[src/rtl/mpt_tlb.sv]
// Fully-associative permission cache in front of the MPT table walker.
// Optional hit/miss counters are compiled in with `define MPT_TLB_STATS_EN.
module mpt_tlb #(
   parameter int PLEN        = 56,
   parameter int ENTRIES     = 8,
   parameter int PAGE_OFFSET = 12
) (
   input  logic            clk_i,
   input  logic            rst_i,
   input  logic            flush_i,
   input  logic            req_valid_i,
   output logic            req_ready_o,
   input  logic [PLEN-1:0] req_paddr_i,
   input  logic [1:0]      req_access_i,
   output logic            rsp_valid_o,
   output logic            rsp_allow_o,
   output logic            rsp_fault_o,
   output logic            ptw_enable_o,
   output logic            ptw_addr_valid_o,
   output logic [PLEN-1:0] ptw_paddr_o,
   output logic [1:0]      ptw_access_o,
   input  logic            ptw_busy_i,
   input  logic            ptw_valid_i,
   input  logic [2:0]      ptw_perm_i,
   input  logic            ptw_fault_i
`ifdef MPT_TLB_STATS_EN
   ,
   output logic [31:0]     hit_cnt_o,
   output logic [31:0]     miss_cnt_o
`endif
);

   localparam int TAG_W = PLEN - PAGE_OFFSET;
   localparam int IDX_W = $clog2(ENTRIES);

   typedef enum logic [2:0] {S_IDLE, S_LOOKUP, S_WALK, S_WAIT, S_RESP} state_e;

   typedef struct packed {
      logic             valid;
      logic [TAG_W-1:0] tag;
      logic [2:0]       perm;
   } entry_t;

   state_e            state_q, state_d;
   entry_t            ent_q [ENTRIES];
   logic [IDX_W-1:0]  rr_q;
   logic [PLEN-1:0]   paddr_q;
   logic [1:0]        access_q;
   logic              allow_q, allow_d, fault_q, fault_d;
   logic              nofill_q;
   logic              fill, lookup_hit, lookup_miss;
   logic [TAG_W-1:0]  req_tag;
   logic [ENTRIES-1:0] hit_vec;
   logic [2:0]        hit_perm;
   logic              hit, has_free;
   logic [IDX_W-1:0]  free_idx, fill_idx;

   assign req_tag = paddr_q[PLEN-1:PAGE_OFFSET];

   for (genvar g = 0; g < ENTRIES; g++) begin : g_cmp
      assign hit_vec[g] = ent_q[g].valid && (ent_q[g].tag == req_tag);
   end

   // A flush in the lookup cycle must not let a soon-to-be-dead entry answer.
   assign hit = (|hit_vec) && !flush_i;

   always_comb begin
      hit_perm = '0;
      has_free = 1'b0;
      free_idx = '0;
      for (int i = 0; i < ENTRIES; i++)
         if (hit_vec[i]) hit_perm = hit_perm | ent_q[i].perm;
      for (int i = ENTRIES-1; i >= 0; i--)
         if (!ent_q[i].valid) begin
            has_free = 1'b1;
            free_idx = IDX_W'(i);
         end
   end

   assign fill_idx = has_free ? free_idx : rr_q;

   always_comb begin
      state_d     = state_q;
      allow_d     = allow_q;
      fault_d     = fault_q;
      fill        = 1'b0;
      lookup_hit  = 1'b0;
      lookup_miss = 1'b0;
      unique case (state_q)
         S_IDLE:   if (req_valid_i) state_d = S_LOOKUP;
         S_LOOKUP: begin
            if (access_q == 2'd3) begin
               allow_d = 1'b0;
               fault_d = 1'b1;
               state_d = S_RESP;
            end else if (hit) begin
               allow_d    = hit_perm[access_q];
               fault_d    = 1'b0;
               lookup_hit = 1'b1;
               state_d    = S_RESP;
            end else begin
               lookup_miss = 1'b1;
               state_d     = S_WALK;
            end
         end
         S_WALK:   if (!ptw_busy_i) state_d = S_WAIT;
         S_WAIT: begin
            if (ptw_fault_i) begin
               allow_d = 1'b0;
               fault_d = 1'b1;
               state_d = S_RESP;
            end else if (ptw_valid_i) begin
               allow_d = ptw_perm_i[access_q];
               fault_d = 1'b0;
               fill    = !nofill_q && !flush_i;
               state_d = S_RESP;
            end
         end
         S_RESP:   state_d = S_IDLE;
         default:  state_d = S_IDLE;
      endcase
   end

   always_ff @(posedge clk_i or posedge rst_i) begin
      if (rst_i) begin
         state_q  <= S_IDLE;
         rr_q     <= '0;
         paddr_q  <= '0;
         access_q <= '0;
         allow_q  <= 1'b0;
         fault_q  <= 1'b0;
         nofill_q <= 1'b0;
         for (int i = 0; i < ENTRIES; i++) ent_q[i] <= '0;
      end else begin
         state_q <= state_d;
         allow_q <= allow_d;
         fault_q <= fault_d;
         if (state_q == S_IDLE && req_valid_i) begin
            paddr_q  <= req_paddr_i;
            access_q <= req_access_i;
         end
         // A flush seen while the walk is outstanding suppresses its fill.
         if (state_q == S_LOOKUP)                nofill_q <= 1'b0;
         else if (state_q == S_WAIT && flush_i)  nofill_q <= 1'b1;
         if (flush_i) begin
            rr_q <= '0;
            for (int i = 0; i < ENTRIES; i++) ent_q[i].valid <= 1'b0;
         end else if (fill) begin
            ent_q[fill_idx] <= '{valid: 1'b1, tag: req_tag, perm: ptw_perm_i};
            if (!has_free) rr_q <= rr_q + 1'b1;
         end
      end
   end

   assign req_ready_o      = (state_q == S_IDLE) && !rst_i;
   assign rsp_valid_o      = (state_q == S_RESP);
   assign rsp_allow_o      = rsp_valid_o && allow_q;
   assign rsp_fault_o      = rsp_valid_o && fault_q;
   assign ptw_enable_o     = (state_q == S_WALK) && !ptw_busy_i;
   assign ptw_addr_valid_o = ptw_enable_o;
   assign ptw_paddr_o      = paddr_q;
   assign ptw_access_o     = access_q;

`ifdef MPT_TLB_STATS_EN
   always_ff @(posedge clk_i or posedge rst_i) begin
      if (rst_i) begin
         hit_cnt_o  <= '0;
         miss_cnt_o <= '0;
      end else begin
         if (lookup_hit && hit_cnt_o != 32'hFFFF_FFFF)   hit_cnt_o  <= hit_cnt_o + 32'd1;
         if (lookup_miss && miss_cnt_o != 32'hFFFF_FFFF) miss_cnt_o <= miss_cnt_o + 32'd1;
      end
   end
`endif

endmodule

[config.mk]
export PLATFORM = ihp-sg13g2
export DESIGN_NAME = mpt_tlb
export DESIGN_NICKNAME = d
export VERILOG_FILES = /design/src/rtl/mpt_tlb.sv
export SDC_FILE = /design/constraint.sdc
export NUM_CORES = 1
export LEC_CHECK = 0
export ABC_AREA = 1
export BUFFER_PORTS_ARGS = -buffer_cell sg13g2_buf_2
export CORE_ASPECT_RATIO = 2
export CORE_MARGIN = 20
export CORE_UTILIZATION = 55
export CTS_CLUSTER_SIZE = 4
export DETAILED_ROUTE_END_ITERATION = 12
export PLACE_DENSITY = 0.82
export REMOVE_ABC_BUFFERS = 1
export SETUP_SLACK_MARGIN = 0.1
export SKIP_LAST_GASP = 1
export SLEW_MARGIN = 10
export SYNTH_ARGS = -nofsm -noshare
export SYNTH_HDL_FRONTEND = slang
export SYNTH_SLANG_ARGS = --single-unit
[constraint.sdc]
create_clock -name clk_i -period 14.76 [get_ports clk_i]
set_input_delay 1.476 -clock clk_i [delete_from_list [all_inputs] [get_ports clk_i]]
set_output_delay 1.476 -clock clk_i [all_outputs]
set_load 0.01 [all_outputs]
### After elaboration in Yosys (flattened, before gate mapping)

Index checks and enable logic that the tools add are counted.

* register bits after elaboration: 451
* input port bits: 68
* output and inout bits: 64
* word-level logic and storage cells: 158

* add/sub/neg operators: 1
* $lt $le $gt $ge: 3
* equality and inequality tests: 18
* muxes and demuxes: 66
* bitwise logic cells: 9
* reduce and logical (&&, ||, !) cells: 30

Operator list (count)
* $bwmux W384: 1
* $mux W384: 1
* $eq A44 B44 Y1: 8
* $demux W48 S3: 1
* $mux W3: 26
* $mux W48: 1
* $mux W1: 31
* $or A3 B3 Y3: 7
* $logic_and A1 B1 Y1: 17
* $pmux W3 S4: 1
* $reduce_or A8 Y1: 1
* $eq A3 B2 Y1 const B: 2
* $ne A2 B2 Y1 const B: 3
* $ne A3 B3 Y1 const B: 2
* $reduce_and A3 Y1: 2
* $reduce_bool A2 Y1: 3
* $bmux W1 S2: 2
* $ge A4 B4 Y1 const B: 1
* $logic_not A1 Y1: 4
* $lt A4 B1 Y1 const B: 1
* $not A3 Y4: 1
* $pmux W1 S2: 2
* $reduce_and A2 Y1: 2
* $add A3 B1 Y3 const B: 1
* 6 further kinds: 6

### Logic depth before layout (Yosys ltp)

Gate-level depths: netlist of run 1.

* word-level depth: 22
* gate-level depth with buffers: 21
* depth with buffers taken out: 19

### Worst setup path before layout of run 1

OpenSTA, ideal clock, no wires.

* kind: input to output
* start: input port ptw_busy_i
* end: output port ptw_enable_o
* arrival: 1694 ps
* required time: 13284 ps
* setup slack: 11590 ps
* stages: 2
* path through: nor2_1 > buf_1

* word-level cells in the longest chain between the ends: 2

Ends and longest elaborated chain
* start: declaration: line 22 `input logic ptw_busy_i,`
* $logic_not A1 Y1: line 159 `assign ptw_enable_o = (state_q == S_WALK) && !ptw_busy_i;`
* $logic_and A1 B1 Y1: line 159
* end: declaration: line 18 `output logic ptw_enable_o,`

No other way between the ends.

==> results of run 1 <==
[critical path, delay by kind of cell]
family | cells | cell delay (ns)
buffers and inverters | 10 | 2.01
[Yosys cell counts (2+ instances only)]
cell             number  area (µm²)
sg13g2_inv_8         24         435
sg13g2_inv_4         19         207
sg13g2_a221oi_1       3        43.5
sg13g2_and2_1        30         272
sg13g2_buf_16        46        2090
sg13g2_or2_1          2        18.1
sg13g2_nand3_1      138        1250
sg13g2_a22oi_1       28         304
sg13g2_buf_8         94        2220
sg13g2_dfrbpq_1     451       22100
sg13g2_xnor2_1       71        1030
sg13g2_nand3b_1      14         178
sg13g2_a21oi_1       82         744
sg13g2_nor2b_1       42         381
sg13g2_buf_2         50         454
sg13g2_mux2_1        13         236
sg13g2_nor4_1        10         109
sg13g2_inv_16         2        68.9
sg13g2_and3_1         5        63.5
sg13g2_nor2_2        31         337
sg13g2_nand2_1     1099        7980
sg13g2_buf_1         57         414
sg13g2_nor2_1       483        3510
sg13g2_nor3_2         2        32.7
sg13g2_o21ai_1      528        4790
sg13g2_xor2_1        45         653
sg13g2_nand2_2       29         316
sg13g2_nand2b_1     122        1110
sg13g2_inv_1        237        1290
sg13g2_nor3_1        74         671
sg13g2_buf_4         41         595
sg13g2_inv_2          9        65.3
sg13g2_nand4_1       92        1000
[sequential cells by signal (all words and copies together), names as in the netlist]
register	count
allow_q	1
ent_q	384
fault_q	1
nofill_q	1
ptw_access_o	2
ptw_paddr_o	56
rr_q	3
state_q	3
[per-layer routing]
layer	part of all wire	track usage	vias to the layer above
Metal1	-	-	13853
Metal2	0.39	0.413	14670
Metal3	0.36	0.225	3600
Metal4	0.24	0.0943	288
Metal5	0.0098	0	-
[placed cells by master (no fill, tap or decap), types with 9 or more instances in the layout]
cell type,instances
sg13g2_buf_2,131
sg13g2_nor4_1,10
sg13g2_nand2_2,29
sg13g2_nor3_1,74
sg13g2_and2_1,30
sg13g2_buf_16,177
sg13g2_inv_4,19
sg13g2_inv_8,24
sg13g2_inv_1,238
sg13g2_nor2b_1,42
sg13g2_nand3b_1,14
sg13g2_buf_1,358
sg13g2_o21ai_1,528
sg13g2_dfrbpq_1,451
sg13g2_inv_2,9
sg13g2_nand3_1,138
sg13g2_xnor2_1,71
sg13g2_a21oi_1,82
sg13g2_nor2_2,31
sg13g2_nand2b_1,122
sg13g2_a22oi_1,28
sg13g2_xor2_1,45
sg13g2_nor2_1,483
sg13g2_nand2_1,1099
sg13g2_nand4_1,92
sg13g2_mux2_1,13
[kinds of logic after synthesis]
family | Yosys count | synth area share
buf+inv | 579 | 0.142
compound gates | 643 | 0.107
xor+xnor | 116 | 0.0306
flops | 451 | 0.402
simple gates | 2175 | 0.314
mux | 13 | 0.00429
[how the worst max path moves through the flow]
stage / from / to / cells after the start
after global placement: rst_i / ent_q[298] / 10
after CTS: ptw_busy_i / ptw_enable_o / 3
after floorplan: rst_i / allow_q / 1
after global routing: rst_i / ent_q[298] / 10
after detailed placement: rst_i / ent_q[298] / 10
final: rst_i / ent_q[298] / 10
[power by group]
group | internal (mW) | total [mW] | switching [mW]
logic | 0.442 | 1.64 | 1.20
clock network | 1.74 | 2.34 | 0.597
registers | 1.85 | 2.04 | 0.189
[layout make-up]
cell class | instances | area share
Multi-Input combinational cell | 2947 | 0.411
Clock buffer | 177 | 0.131
Timing Repair Buffer | 489 | 0.0620
Clock inverter | 1 | 0.0000891
Inverter | 291 | 0.0338
Sequential cell | 451 | 0.362
[metrics by stage]
stage / utilization / instances / worst slack [ns]
after floorplan: - / 3689 / 5.50
after global placement: 0.537 / 4178 / 11.25
after detailed placement: 0.537 / 4178 / 11.15
after CTS: 0.619 / 4356 / 11.52
after global routing: 0.619 / 4356 / 11.40
final: 0.619 / 4356 / 11.47
==> results by stage, run 1 <==
Status:
- The flow ran to the end, but the final reports show violations.
- The checks that failed: fanout limit.

Routing:
- The detailed router put a total of 68000 µm of wire on Metal2.
- The final wirelength is 176000 µm.
- The per-cell via count in the routed design is 7.44.
- The count of unresolved DRC violations after routing is 0.
- The first detailed-routing pass ran for 5 iterations.
- Summing over every cut layer, the via total after detailed routing is 32411.
- After detailed routing, the Metal3 layer carries 63100 µm of wire.
- The first-iteration detailed-routing DRC count is 4327.
- The final routed wire length divided by cell count is 40.3 µm.
- The routed length on Metal4 is 42800 µm.
- The count of nets left with antenna violations once routing finished came out at 0.

Synth:
- The synthesized netlist contains 37 unique library cells.
- Synthesis handed over a netlist of 3977 instances.
- The count of warnings emitted by yosys is 1.
- For this run, the register share of the synthesized area comes to 0.402.
- Summing every instance area after synthesis gives 55000 µm².
- For this run, the leading register cell type out of synthesis is sg13g2_dfrbpq_1.
- The post-synthesis sequential element count is 451.
- The average instance in the mapped netlist occupies 13.8 µm².

Min path:
- The tightest min-delay check is of the reg2reg type.
- The startpoint identified for the worst hold timing path is ent_q[2].
- The path with the worst hold slack has its endpoint at ent_q[2].
- Along the worst hold path, the cell count comes to 2.

STA:
- The max-slew violation count was 0.
- Static timing analysis puts the maximum clock frequency at 0.304 GHz.
- The final setup skew is 0.0233 ns.
- Dividing the final minimum period by the clock period gives 0.223.
- For the pin with the worst max-slew slack, the measured transition is 0.710 ns.
- The max-fanout violation count is 1.
- The clock period minus final worst setup slack is 3.29 ns.
- The worst hold slack across all endpoints is 0.290 ns.
- The accumulated negative setup slack is 0 ns.
- The worst pin sits at a relative slew slack of 0.717.
- The total of endpoints with negative setup slack in the final report is 0.
- Setup repair after global routing left no endpoint under its margin.
- The hold violation count in the final report came to 0.

Worst setup path:
- The longest individual stage delay on the worst path is 0.24 ns.
- The worst endpoint data arrival time is 3.49 ns.
- The worst setup path is launched from an input pin.
- Traced cell by cell, the critical path runs through buf_2 > inv_1 > buf_1 > buf_1 > buf_1 > buf_1 > buf_1 > buf_1 > buf_1 > buf_1.
- The startpoint of the most critical register-to-register path is ptw_paddr_o[25].
- In this run the worst path has a maximum fanout of 8.
- The endpoint of the worst register-to-register path is allow_q.
- In this run the register-to-register setup slack is 11.78 ns.
- The depth of the worst register-to-register path is 19.
- The largest individual stage delay along the critical path comes from the cell sg13g2_buf_1.
- STA classifies the critical path endpoint as an async pin.
- The most repeated library cell on the critical path is sg13g2_buf_1.
- The required time of the worst setup path is 14.96 ns.
- The path type of the worst setup path is in2async.

Final layout:
- With fillers left out, the area of the finished cells amounts to 61100 µm².
- Summing all multi-input logic gate instances after layout gives 25100 µm².
- The combined flip-flop and latch cell area is 22100 µm².
- The area added between synthesis and finish is 11.0%.
- For this run, the post-layout net count is 4410.
- Counting the fill cells in the layout gives 4874.
- In the final layout, the share of cells above drive strength 1 is 0.0978.
- The number of antenna cells inserted is 0.

CTS:
- The maximum level of the CTS H-tree is 5.
- Clock-pin slew was measured on the worst setup and hold paths at 0.02 ns.
- After clock tree synthesis, the repair step resized 0 gates.
- TritonCTS built the clock tree.
- The hold-fix buffer count after cts is 0.
- The buffer depth of the longest clock path is 4.
- The later pin in the worst-skew pair is clocked with a latency of 0.40 ns.
- Buffers inserted during clock tree synthesis total 162.
- The number of post-CTS setup repair buffers is 0.
- The sink count of the clock tree is 451.
- The cell sitting at the root of the clock tree is a sg13g2_buf_16.

Floorplanning:
- The die covers 128000 µm².
- For this configuration, the core starts out at a cell density of 0.557.
- In this run the standard cell core region covers 98700 µm².
- Measured along the x axis, the die boundary spans 264 µm.
- The number of top-level pins is 132.
- In this run the core area contains 117 standard-cell rows.
- Measured along the y axis, the die boundary spans 487 µm.
- The number of tap cells added at floorplan is 0.

Global route:
- In the global route stage, overall resource usage came out at 0.176.
- The initial antenna violation count is 0.
- The number of global-route vias before repair is 27989.
- The global-route wire length before repair is 242000 µm.
- Entering global routing, the biggest net connects 17 pins.
- The remaining global-route overflow is 0.

Power:
- In this run the power density over the cells is 98.5 nW/µm².
- The largest voltage drop on the vdd net is 3420 µV.
- Total power for the finished layout comes to 6.02 mW.
- The leakage power of the design is 2820 nW.

Placement:
- Routability-driven placement finished with a final weighted congestion of 0.672.
- Once placement finished, the instance area stood at 53000 µm².
- The count of buffers added on input and output ports is 131.
- Detailed placement finished with a half-perimeter wire length of 133000 µm.

Job:
- Max-cap violations in this run came to 0.
(Power assumes the default switching activity.)
==> inputs of run 2 (changes only) <==
- clock period: 14.76 -> 3.4 ns (I/O delays scaled with it)
==> run 2 against run 1 <==
The run still ends with fanout limit unresolved. Sequential power grew to 4.4 times the previous value. Combinational power rose to 4.4 times the previous value. Wire length up 3.8%. Critical path depth increased by 7. Final cell count increased by 0.73%. Utilization is 0.29 points higher. Die area is the same. Non-clock buffer count increased by 32. Sequential share of layout area fell by 0.17 points. Clock skew down 0.011 ns. Critical path type is now reg2reg. Largest cell class unchanged.
==> results by stage, run 2 (synthesis results as in run 1) <==
Global route:
- The global-route wire length before repair was 250000 µm (+3.0%).
- The pin count of the biggest net entering global routing is 17 (unchanged).
- The total global routing track utilization was 0.182 (+0.00663).
- The number of global-route vias before repair is 28546 (+2.0%).
- The initial antenna violation count is 2 (+2).
- The remaining global-route overflow was 0 (unchanged).

Power:
- The leakage power of the design is 2790 nW (-1.2%).
- The power density over the cells is 429 nW/µm² (+340%).
- The total power after layout is 26.3 mW (+340%).
- The largest voltage drop on the vdd net is 13700 µV (+300%).

STA:
- The clock period minus final worst setup slack is 2.64 ns.
- The final period utilization is 0.775.
- The max-fanout violation count was 1 (unchanged).
- Setup repair after global routing left no endpoint under its margin.
- The hold violation count in the final report is 0 (unchanged).
- The worst-case headroom to the max-slew limit is 0.750 (+0.0329).
- The max-slew violation count came to 0 (unchanged).
- The final setup skew is 0.0124 ns (-0.0108 ns).
- The final worst setup slack is 0.765 ns (-10.71 ns).
- The worst hold slack across all endpoints was 0.126 ns (-0.164 ns).
- The total of endpoints with negative setup slack in the final report is 0 (unchanged).
- The slew at the pin closest to its max-slew limit is 0.627 ns (-0.0825 ns).
- The peak clock frequency supported by timing is 0.379 GHz.

Floorplanning:
- The number of tap cells added at floorplan came to 0 (unchanged).
- The area enclosed by the die boundary was 128000 µm² (unchanged).
- The number of rows created at floorplan is 117 (unchanged).
- The number of top-level pins is 132 (unchanged).
- The initial standard-cell utilization of the core came to 0.557 (unchanged).
- The width of the die was 264 µm (unchanged).
- The placeable core area came to 98700 µm² (unchanged).
- The height of the chip came to 487 µm (unchanged).

Routing:
- The via total after detailed routing is 32447 (+0.11%).
- The final routed wire length divided by cell count is 41.6 µm (+3.0%).
- The first-iteration detailed-routing DRC count is 4297 (-0.69%).
- The count of unresolved DRC violations after routing was 0 (unchanged).
- The final wirelength was 182000 µm (+3.8%).
- The remaining antenna violation count after routing is 0 (unchanged).
- The per-cell via count in the routed design is 7.39 (-0.62%).
- The total iterations of the first detailed-routing run is 6 (+1).

Final layout:
- The number of flip-flops under the largest register name is 384 (unchanged).
- From synthesis to final layout, the design area changed by 11.5%.
- The share of final-layout standard cells stronger than drive strength 1 is 0.102 (+0.00453).
- The final-layout fill cell count is 4940 (+1.4%).
- The post-layout net count is 4442 (+0.73%).
- Leaving out fill and tap cells, the most frequent cell in the layout is sg13g2_nand2_1.
- The area of combinational cells with multiple inputs is 25100 µm² (unchanged).
- The library cells used most frequently in the layout, excluding fill and tap cells, are sg13g2_nand2_1 (1099), sg13g2_o21ai_1 (528), sg13g2_nor2_1 (483), sg13g2_dfrbpq_1 (451), sg13g2_buf_1 (367).
- The register bank with the most flops is ent_q.
- The number of antenna cells inserted is 0 (unchanged).
- The combined flip-flop and latch cell area is 22100 µm² (unchanged).

CTS:
- The clock edge transition at the registers on the reported setup and hold paths is 0.02 ns (about the same).
- The buffer depth of the longest clock path is 4 (unchanged).
- The sink count of the clock tree came to 451 (unchanged).
- The number of cells upsized or downsized after cts is 0 (unchanged).
- The number of buffers inserted during clock tree synthesis is 162 (unchanged).
- CTS placed an instance of sg13g2_buf_16 at the clock tree root.
- The number of post-CTS setup repair buffers came to 0 (unchanged).
- The maximum level of the CTS H-tree is 5 (unchanged).
- The latest clock arrival within the worst-skew pair is 0.39 ns (about the same).
- The clock tree from TritonCTS is done.
- The hold-fix buffer count after cts is 0 (unchanged).

Worst setup path:
- The peak fanout along the critical path came to 8 (unchanged).
- Traced cell by cell, the critical path runs through inv_16 > buf_1 > buf_1 > nand2_1 > nand4_1 > nor2_1 > nand2_1 > nor2_1 > nand3_1 > nand2_2 > nor2_2 > nand2_2 > nand2_2 > nand2_2 > nand3_1 > nor2_2 > a21oi_2.
- STA classifies the critical path startpoint as a flip-flop.
- The slowest cell on the critical path is sg13g2_dfrbpq_1.
- The setup slack of the most critical reg-to-reg path came to 0.76 ns (-11.02 ns).
- The longest individual stage delay on the worst path is 0.58 ns (+0.34 ns).
- The path type of the worst setup path is reg2reg.
- The critical path capture point type is a flip-flop.
- The worst endpoint data arrival time is 2.91 ns (-0.58 ns).
- The required time of the worst setup path came to 3.67 ns (-11.29 ns).
- The most repeated library cell on the critical path is sg13g2_nand2_2.

Status:
- The final reports fail on fanout limit.
- The run finished, with violations left.

Placement:
- The routability-driven placement congestion ratio was 0.758 (+13%).
- The count of input and output buffers is 131 (unchanged).
- The worst slack at placement is 0.951 ns (-10.20 ns).
- The half-perimeter wire length of the detailed placement result is 140000 µm (+5.6%).

Job:
- The number of max-capacitance violations reported came to 0 (unchanged).

Min path:
- The min-delay analysis places its worst path in the category in2reg.
run 2: cell count changes in the layout (fill, tap and decap cells not counted), sizes merged:
| cell | change |
|---|---|
| buf | +32 |
run 2: per-layer routing:
| layer | routed length [µm] | GRT usage | share of wire | up-vias |
|---|---|---|---|---|
| Metal2 | 69800 | 0.408 | 0.38 | 14587 |
| Metal1 | - | - | - | 13906 |
| Metal3 | 64500 | 0.229 | 0.35 | 3553 |
| Metal5 | 1880 | 0.000862 | 0.010 | - |
| Metal4 | 46200 | 0.122 | 0.25 | 401 |
run 2: final timing paths:
kind	endpoint	depth (start not counted)	startpoint
min in group asynchronous	ent_q[51]	2	rst_i
worst min register to register	rr_q[0]	2	rr_q[0]
max in group asynchronous	ptw_paddr_o[53]	6	rst_i
worst max register to register	allow_q	17	ptw_paddr_o[14]
worst max-delay path	allow_q	17	ptw_paddr_o[14]
worst min-delay path	ptw_paddr_o[55]	3	req_paddr_i[55]
run 2: per-stage QoR:
step | cells | utilization | TNS, ns | cell area [µm²]
after floorplan | 3689 | - | -2132.00 | 49200
after global placement | 4210 | 0.540 | 0 | 53300
after detailed placement | 4210 | 0.540 | 0 | 53300
after CTS | 4388 | 0.622 | 0 | 61400
after global routing | 4388 | 0.622 | 0 | 61400
final | 4388 | 0.622 | 0 | 61400
run 2: report_power, final:
| group | internal, mW | total (mW) | switching (mW) |
|---|---|---|---|
| clock | 7.54 | 10.2 | 2.61 |
| combinational | 1.95 | 7.24 | 5.28 |
| sequential | 8.04 | 8.95 | 0.912 |
run 2: worst max-delay path: cells and delay by family (launching register included):
family                 cells  cell delay [ns]
AO/OA/AOI/OAI              1             0.07
buffers and inverters      3             0.57
AND/OR/NAND/NOR           13             1.28
flip-flops                 1             0.58
run 2: layout make-up:
cell class / count / area share
clock inverters: 1 / 0.0000887
repair buffers: 521 / 0.0664
clock buffers: 177 / 0.131
flip-flops and latches: 451 / 0.360
multi-input cells: 2947 / 0.409
inverters: 291 / 0.0337
